<file path="src/rtl/mem_arbiter.sv">
// mem_arbiter: shares one word-addressed memory port between the icache and
// the dcache. Each grant runs IDLE -> BUSY_x -> RESP_x -> IDLE and ends with
// one ack pulse. With MEM_ARB_ROUND_ROBIN_EN defined, ties alternate between
// the two requesters. Without it, dcache always wins a tie.
`timescale 1ns/1ps
module mem_arbiter #(
   parameter int ADDR_W = 32,
   parameter int DATA_W = 32
) (
   input  logic              clk,
   input  logic              reset,
   input  logic              i_req,
   input  logic [ADDR_W-1:0] i_addr,
   output logic              i_ack,
   input  logic              d_req,
   input  logic [ADDR_W-1:0] d_addr,
   input  logic              d_we,
   input  logic [DATA_W-1:0] d_wd,
   output logic              d_ack,
   output logic [DATA_W-1:0] rdata,
   output logic              busy,
   output logic              mem_req,
   output logic [ADDR_W-1:0] mem_addr,
   output logic              mem_we,
   output logic [DATA_W-1:0] mem_wd,
   input  logic [DATA_W-1:0] mem_rd,
   input  logic              mem_ready
);

   typedef enum logic [2:0] {
      IDLE   = 3'd0,
      BUSY_I = 3'd1,
      BUSY_D = 3'd2,
      RESP_I = 3'd3,
      RESP_D = 3'd4
   } state_e;

   state_e            state_q, state_d;
   logic              grant_i, grant_d;
   logic              d_wins;
   logic [ADDR_W-1:0] mem_addr_q;
   logic              mem_we_q;
   logic [DATA_W-1:0] mem_wd_q;
   logic [DATA_W-1:0] rdata_q;

`ifdef MEM_ARB_ROUND_ROBIN_EN
   // last_grant_q: 0 = icache was granted last, 1 = dcache was granted last
   logic last_grant_q;

   // dcache wins when alone, or on a tie when icache was granted last
   assign d_wins = d_req & (~i_req | ~last_grant_q);

   // Remember the most recent winner, tied or not
   always_ff @(posedge clk or posedge reset) begin
      if (reset)        last_grant_q <= 1'b0;
      else if (grant_d) last_grant_q <= 1'b1;
      else if (grant_i) last_grant_q <= 1'b0;
   end
`else
   // Fixed priority: dcache wins every tie
   assign d_wins = d_req;
`endif

   // State register
   // NOTE: sequential state uses non-blocking (<=) so every flop samples pre-edge values.
   always_ff @(posedge clk or posedge reset) begin
      if (reset) state_q <= IDLE;
      else       state_q <= state_d;
   end

   // Next-state and grant decode. Requests are only evaluated in IDLE.
   // NOTE: every always_comb output gets a default first so no latch is inferred.
   always_comb begin
      state_d = state_q;
      grant_i = 1'b0;
      grant_d = 1'b0;
      case (state_q)
         IDLE: begin
            if (d_wins) begin
               grant_d = 1'b1;
               state_d = BUSY_D;
            end else if (i_req) begin
               grant_i = 1'b1;
               state_d = BUSY_I;
            end
         end
         BUSY_I:  if (mem_ready) state_d = RESP_I;
         BUSY_D:  if (mem_ready) state_d = RESP_D;
         RESP_I:  state_d = IDLE;
         RESP_D:  state_d = IDLE;
         default: state_d = IDLE;
      endcase
   end

   // State-decoded outputs. They follow state_q, so reset clears them at once.
   always_comb begin
      i_ack   = (state_q == RESP_I);
      d_ack   = (state_q == RESP_D);
      mem_req = (state_q == BUSY_I) || (state_q == BUSY_D);
      busy    = (state_q != IDLE);
   end

   // Latch the winner's request on grant and capture read data on completion
   always_ff @(posedge clk or posedge reset) begin
      if (reset) begin
         mem_addr_q <= '0;
         mem_we_q   <= 1'b0;
         mem_wd_q   <= '0;
         rdata_q    <= '0;
      end else begin
         if (grant_d) begin
            mem_addr_q <= d_addr;
            mem_we_q   <= d_we;
            mem_wd_q   <= d_wd;
         end else if (grant_i) begin
            mem_addr_q <= i_addr;
            mem_we_q   <= 1'b0;
            mem_wd_q   <= '0;
         end
         // mem_ready is ignored unless a request is outstanding
         if (mem_req && mem_ready) begin
            rdata_q  <= mem_rd;
            mem_we_q <= 1'b0;
         end
      end
   end

   assign mem_addr = mem_addr_q;
   assign mem_we   = mem_we_q;
   assign mem_wd   = mem_wd_q;
   assign rdata    = rdata_q;

endmodule

</file>
<file path="config.mk">
export PLATFORM = asap7
export DESIGN_NAME = mem_arbiter
export DESIGN_NICKNAME = d
export VERILOG_FILES = /design/src/rtl/mem_arbiter.sv
export SDC_FILE = /design/constraint.sdc
export NUM_CORES = 1
export LEC_CHECK = 0
export BUFFER_PORTS_ARGS = -buffer_cell BUFx2_ASAP7_75t_R
export CAP_MARGIN = 40
export CORE_MARGIN = 2
export CORE_UTILIZATION = 45
export CORNER = TC
export DETAILED_ROUTE_END_ITERATION = 8
export PLACE_DENSITY = 0.8
export SYNTH_ARGS = -nofsm -noshare
export SYNTH_HDL_FRONTEND = slang
export SYNTH_SLANG_ARGS = --single-unit
</file>
<file path="constraint.sdc">
# times in ps, capacitances in fF
create_clock -name clk -period 370 [get_ports clk]
set_clock_uncertainty 15 [all_clocks]
set_input_delay 18.5 -clock clk [delete_from_list [all_inputs] [get_ports clk]]
set_output_delay 18.5 -clock clk [all_outputs]
set_load 0.5 [all_outputs]
</file>
==> metrics.md, run 1 <==
| Metric | Value |
|---|---|
| Post-route DRC | `0` |
| Compound-Gate Fraction of Synth Area | `26.1%` |
| WHS Endpoint | `mem_wd[28]$_DFFE_PP0P_` |
| Hold path cells | `5` |
| # diodes | `0` |
| Critical setup path kind | `register to output port` |
| TritonCTS Buffers | `9` |
| Post-synthesis xor/xnor area fraction | `0.224%` |
| Post-DP HPWL | `1.54 mm` |
| Number of global-route vias before repair | `6443` |
| Worst r2r dst | `mem_addr[7]$_DFFE_PP0P_` |
| Lkg Pwr | `86.4 nW` |
| Congestion Overflow GR | `0` |
| Placed cell areas | `93.5 um^2` |
| Maxcap violations | `0` |
| Initial core utilization | `46.1%` |
| CTS tree | `done` |
| Final period util | `98.2%` |
| Clock transition at path regs | `33 ps` |
| FMAX | `2750 MHz` |
| Syn_area_per_cell | `0.138 um^2` |
| Die width | `16.6 um` |
| Post-synth cell types | `22` |
| Share of layout cells above drive strength 1 | `57.1%` |
| Outcome | `finished clean` |
| Hold path startpoint | `d_wd[28]` |
| Worst-path fanout max | `98` |
| Setup crit start kind | `register` |
| Iteration-0 DRC Markers | `263` |
| Critical Path AT | `330 ps` |
| Post-Syn Instances | `519` |
| Row cnt | `46` |
| Pwr dens | `15100 nW/um^2` |
| Req. time, crit path | `337 ps` |
| Drt wl/cell | `2.07 um` |
| Clk sink count | `100` |
| Largest net degree at the start of global routing | `99` |
| RSZ-0062 raised after global routing | `no` |
| Detailed Route WL | `2.63 mm` |
| Chip Height | `16.6 um` |
| Crit. End Element | `output port` |
| R2r worst-path depth | `5` |
| GP Congestion | `0.581` |
| Largest family of logic cells by synthesized area | `compound AO/OA/AOI/OAI gates` |
| Vias/cell | `6.23` |
| Worst R2R Start | `state_q[2]$_DFFE_PP0P_` |
| Detailed-route via count | `7912` |
| Min Tclk post-route | `363 ps` |
| Register area share after synthesis | `52.9%` |
| Worst vdd ir | `4.86 mV` |
| Finished Cell Area | `121 um^2` |
| # port buffers | `234` |
| Synthesized area | `71.7 um^2` |
| Hold WC Path Type | `input pin to register` |
| Gr usage total | `9.73%` |
| Register bit total from synthesis | `100` |
| Slew at the pin with the worst max-slew slack | `209 ps` |
| CP max-delay cell | `DFFASRHQNx1` |
| First-pass GRT wire length | `3.47 mm` |
| CTS root buf | `BUFx4` |
| Fillcell total | `649` |
| H-tree depth | `3` |
| Post-route ant nets | `0` |
| Slowest stage delay, CP | `81 ps` |
| IO Pins | `235` |
| Die area | `276 um^2` |
| DR pass1 iterations | `4` |
| Slew Limit Fails | `0` |
| Reg-to-reg slack, setup | `10 ps` |
| Core area | `156 um^2` |
| Crit path cell chain | `AND3x4, BUFx6f, INVx1, BUFx2` |
| Final Hold Fails | `0` |
| Nets@finish | `1308` |
| Post-synthesis simple-gate area fraction | `5.63%` |
| Max clock buf depth | `2` |
| Worst relative slew slack | `34.7%` |
| Worst-Skew Late Latency | `66 ps` |
| Layout area overhead | `68.1%` |
| Fin Setup TNS | `0 ps` |
| Final Setup Violations | `0` |
| Synth Warn # | `1` |
| Adder-cell area share of the yosys netlist | `0%` |
## flip-flops by register name, summed over array words and instances (netlist names)
signal,flops
mem_we,1
mem_addr,32
state_q,3
rdata,32
mem_wd,32
## final cells by class
| cell class | instances | area (um^2) | share of cell area (%) |
|---|---|---|---|
| clock buffers | 10 | 1.12 | 0.931 |
| clock inverters | 6 | 0.569 | 0.472 |
| inverters | 167 | 7.33 | 6.08 |
| multi-input cells | 210 | 22.9 | 19.0 |
| flip-flops and latches | 100 | 37.9 | 31.4 |
| well taps | 92 | 2.68 | 2.23 |
| tie cells | 100 | 4.37 | 3.63 |
| repair buffers | 586 | 43.6 | 36.2 |
## power breakdown
| part | internal [mW] | switching [mW] | total [mW] |
|---|---|---|---|
| registers | 0.536 | 0.0742 | 0.610 |
| clock network | 0.0644 | 0.115 | 0.180 |
| logic | 0.551 | 0.475 | 1.03 |
| total | 1.15 | 0.665 | 1.82 |
## placed cells by master (no fill, tap or decap), drive strengths merged
cell,count
AND3,3
AND4,1
AO21,33
AO32,33
AOI21,1
AOI22,32
BUF,596
DFFASRHQN,100
INV,173
NAND2,3
NOR2,4
OA21,33
OA211,33
OR2,1
OR3,32
TIEHI,100
XNOR2,1
## worst max-delay path, delay by kind of cell, from the launching register on
family	cells	cell delay, ps
buffers and inverters	3	84
flip-flops	1	81
AND/OR/NAND/NOR	1	38
## synthesized netlist by cell type, drive strengths merged
cell type / number / area share (%)
OR2: 1 / 0.12
XNOR2: 1 / 0.22
AOI21: 1 / 0.16
OA211: 33 / 5.4
NAND2: 3 / 0.45
DFFASRHQN: 100 / 53
NOR2: 4 / 0.49
INV: 167 / 10
BUF: 41 / 4.9
AOI22: 32 / 6.5
AND4: 1 / 0.14
TIEHI: 1 / 0.061
OR3: 32 / 3.9
OA21: 33 / 4.7
AND3: 3 / 0.53
AO21: 33 / 4.0
AO32: 33 / 5.4
## cell families after synthesis
group                  Yosys count
flip-flops                     100
AO/OA/AOI/OAI                  165
buffers and inverters          208
other                            1
XOR/XNOR                         1
AND/OR/NAND/NOR                 44
## through the flow
| step | instances | setup slack, ps | total power, mW | util (%) | hold slack (ps) |
|---|---|---|---|---|---|
| final | 1271 | 6.56 | 1.82 | 77.5 | 4.01 |
| after global routing | 1271 | 18.4 | 1.88 | 77.5 | 0.556 |
| after CTS | 1118 | 37.4 | 1.73 | 70.0 | -36.3 |
| after detailed placement | 914 | 70.2 | 1.43 | 60.1 | 30.6 |
| after global placement | 914 | 72.9 | 1.42 | 60.1 | 30.2 |
| after floorplan | 618 | 71.2 | 1.20 | - | 7.31 |
## worst max-delay path by stage
stage | from | to | cells after the start
detailed placement | state_q[2]$_DFFE_PP0P_ | mem_addr[11]$_DFFE_PP0P_ | 4
global route | state_q[2]$_DFFE_PP0P_ | busy | 4
global placement | state_q[2]$_DFFE_PP0P_ | mem_addr[23]$_DFFE_PP0P_ | 4
CTS | state_q[2]$_DFFE_PP0P_ | busy | 4
floorplan | reset | mem_addr[0]$_DFFE_PP0P_ | 1
finish | state_q[2]$_DFFE_PP0P_ | busy | 4
## routing by layer
metal	vias up	global-route usage, %	routed length (um)
M4	140	6.16	412
M7	-	0	0
M1	2894	-	-
M2	4102	19.7	781
M6	0	0	0
M5	0	3.78	149
M3	776	18.4	1290
## timing repair
item | in CTS | in global routing
hold endpoints to repair | 155 | 156
hold buffers | 188 | 146
endpoints found under the setup margin | 0 | 1
gates resized for setup | 0 | 0
setup buffers | 0 | 6
Power figures use the tool's default switching activity.
==> inputs of run 2 (changes only) <==
--- a/config.mk
+++ b/config.mk
@@ -10,6 +10,7 @@
 export CORE_MARGIN = 2
 export CORE_UTILIZATION = 45
 export CORNER = TC
+export CTS_BUF_LIST = BUFx4_ASAP7_75t_R BUFx8_ASAP7_75t_R
 export DETAILED_ROUTE_END_ITERATION = 8
 export PLACE_DENSITY = 0.8
 export SYNTH_ARGS = -nofsm -noshare
==> metrics.md, run 2 (synthesis results as in run 1) <==
| Metric | Value |
|---|---|
| Share of layout cells above drive strength 1 | `57.1% (unchanged)` |
| Fin Setup TNS | `0 ps (unchanged)` |
| Worst-Skew Late Latency | `66 ps (about the same)` |
| DR pass1 iterations | `4 (unchanged)` |
| Setup crit start kind | `register` |
| RSZ-0062 raised after global routing | `no` |
| Worst r2r dst | `mem_addr[7]$_DFFE_PP0P_` |
| Outcome | `finished clean` |
| R2r worst-path depth | `5 (unchanged)` |
| First-pass GRT wire length | `3.47 mm (about the same)` |
| Commonest non-fill, non-tap cells in the layout | `BUFx2, INVx1, DFFASRHQNx1, TIEHIx1` |
| Clock transition at path regs | `32 ps (about the same)` |
| Detailed Route WL | `2.64 mm (+0.34%)` |
| Lkg Pwr | `86.2 nW (-0.30%)` |
| Drt wl/cell | `2.08 um (+0.34%)` |
| Clk sink count | `100 (unchanged)` |
| Critical Path AT | `321 ps (-9 ps)` |
| GP Congestion | `0.581 (unchanged)` |
| # port buffers | `234 (unchanged)` |
| Req. time, crit path | `337 ps (about the same)` |
| Worst R2R Start | `state_q[2]$_DFFE_PP0P_` |
| Nets@finish | `1308 (unchanged)` |
| Largest net degree at the start of global routing | `99 (unchanged)` |
| Finished Cell Area | `120 um^2 (-0.12%)` |
| Max clock buf depth | `2 (unchanged)` |
| Post-route DRC | `0 (unchanged)` |
| WHS Endpoint | `mem_wd[28]$_DFFE_PP0P_` |
| Post-DP HPWL | `1.54 mm (unchanged)` |
| Final Hold Fails | `0 (unchanged)` |
| Congestion Overflow GR | `0 (unchanged)` |
| FMAX | `2820 MHz (+2.6%)` |
| Die width | `16.6 um (unchanged)` |
| TritonCTS Buffers | `9 (unchanged)` |
| Die area | `276 um^2 (unchanged)` |
| Post-route ant nets | `0 (unchanged)` |
| Iteration-0 DRC Markers | `284 (+8.0%)` |
| Hold WC Path Type | `input pin to register` |
| Slew Limit Fails | `0 (unchanged)` |
| Critical setup path kind | `register to output port` |
| Gr usage total | `9.74% (about the same)` |
| Chip Height | `16.6 um (unchanged)` |
| Hold path startpoint | `d_wd[28]` |
| Number of global-route vias before repair | `6439 (-0.062%)` |
| Detailed-route via count | `7896 (-0.20%)` |
| Commonest non-fill, non-tap cell in the layout | `BUFx2` |
| IO Pins | `235 (unchanged)` |
| Non-filler cells, final | `1271 (unchanged)` |
| Vias/cell | `6.21 (-0.20%)` |
| Final period util | `95.7% (-2.5 points)` |
| # diodes | `0 (unchanged)` |
| CTS tree | `done` |
| Worst Slack Setup Final | `15.8 ps (+9.23 ps)` |
| Hold path cells | `5 (unchanged)` |
| Crit. End Element | `output port` |
| Worst relative slew slack | `41.6% (+7.0 points)` |
| Dpl ws | `70.2 ps (unchanged)` |
| Maxcap violations | `0 (unchanged)` |
| Placed cell areas | `93.5 um^2 (unchanged)` |
| Pwr dens | `15000 nW/um^2 (-0.50%)` |
| Min Tclk post-route | `354 ps (-9.23 ps)` |
| Power, Total | `1.81 mW (-0.62%)` |
| Reg-to-reg slack, setup | `28 ps (+18 ps)` |
| Slew at the pin with the worst max-slew slack | `187 ps (-22.4 ps)` |
| Worst vdd ir | `4.85 mV (-0.14%)` |
| Worst-path fanout max | `98 (unchanged)` |
| Initial core utilization | `46.1% (unchanged)` |
| Row cnt | `46 (unchanged)` |
| H-tree depth | `3 (unchanged)` |
| CTS root buf | `BUFx4` |
| Final Setup Violations | `0 (unchanged)` |
| Layout area overhead | `67.9%` |
| Core area | `156 um^2 (unchanged)` |
| Dpl cells | `914 (unchanged)` |
-- run 2: cell types whose count changed in the layout (fill, tap and decap cells not counted) --
cell and delta:
INVx2 +1, BUFx10 -1
-- run 2: area by class of cell --
cell class	count	area, um^2
Clock inverter	7	0.627
Clock buffer	9	0.919
Timing Repair Buffer	586	43.6
Inverter	167	7.33
Sequential cell	100	37.9
Multi-Input combinational cell	210	22.9
Tie cell	100	4.37
Tap cell	92	2.68
Fill cell	650	35.2
-- run 2: worst max-delay path by stage --
stage	from	endpoint	slack [ps]	cells past startpoint
floorplan	reset	mem_addr[0]$_DFFE_PP0P_	71	1
global placement	state_q[2]$_DFFE_PP0P_	mem_addr[23]$_DFFE_PP0P_	73	4
detailed placement	state_q[2]$_DFFE_PP0P_	mem_addr[11]$_DFFE_PP0P_	70	4
CTS	state_q[2]$_DFFE_PP0P_	busy	37	4
global route	state_q[2]$_DFFE_PP0P_	busy	18	4
finish	state_q[2]$_DFFE_PP0P_	busy	16	4
-- run 2: power breakdown --
group | switching, mW | leakage [nW] | internal [mW]
clock network | 0.115 | 1.82 | 0.0538
registers | 0.0741 | 18.0 | 0.536
logic | 0.476 | 66.4 | 0.551
total | 0.665 | 86.2 | 1.14
-- run 2: metrics by stage --
step	utilization (%)	hold slack, ps
floorplan	-	7.31
global placement	60.1	30.2
detailed placement	60.1	30.6
CTS	69.9	-36.3
global route	77.4	0.556
finish	77.4	4.11
-- run 2: routing by layer --
metal  routed length (um)  vias up  share of wire (%)  GRT usage, %
M4                    409      147                 15          6.16
M5                    153        0                5.8          3.78
M6                      0        0                  0             0
M1                      -     2894                  -             -
M7                      0        -                  0             0
M2                    792     4077                 30          19.7
M3                   1280      778                 49          18.4
-- run 2: worst max-delay path, cell delays in order, from the launching register on --
cell and delay (ps):
DFFASRHQNx1 81, AND3x4 38, BUFx6f 30, INVx1 28
BUFx2 25
-- run 2: what timing repair did --
item                                    4_1_cts  5_1_grt
resized for setup                             0        0
endpoints found under the setup margin        0        1
endpoints found under the hold margin       155      156
hold buffers                                188      146
setup buffers                                 0        6
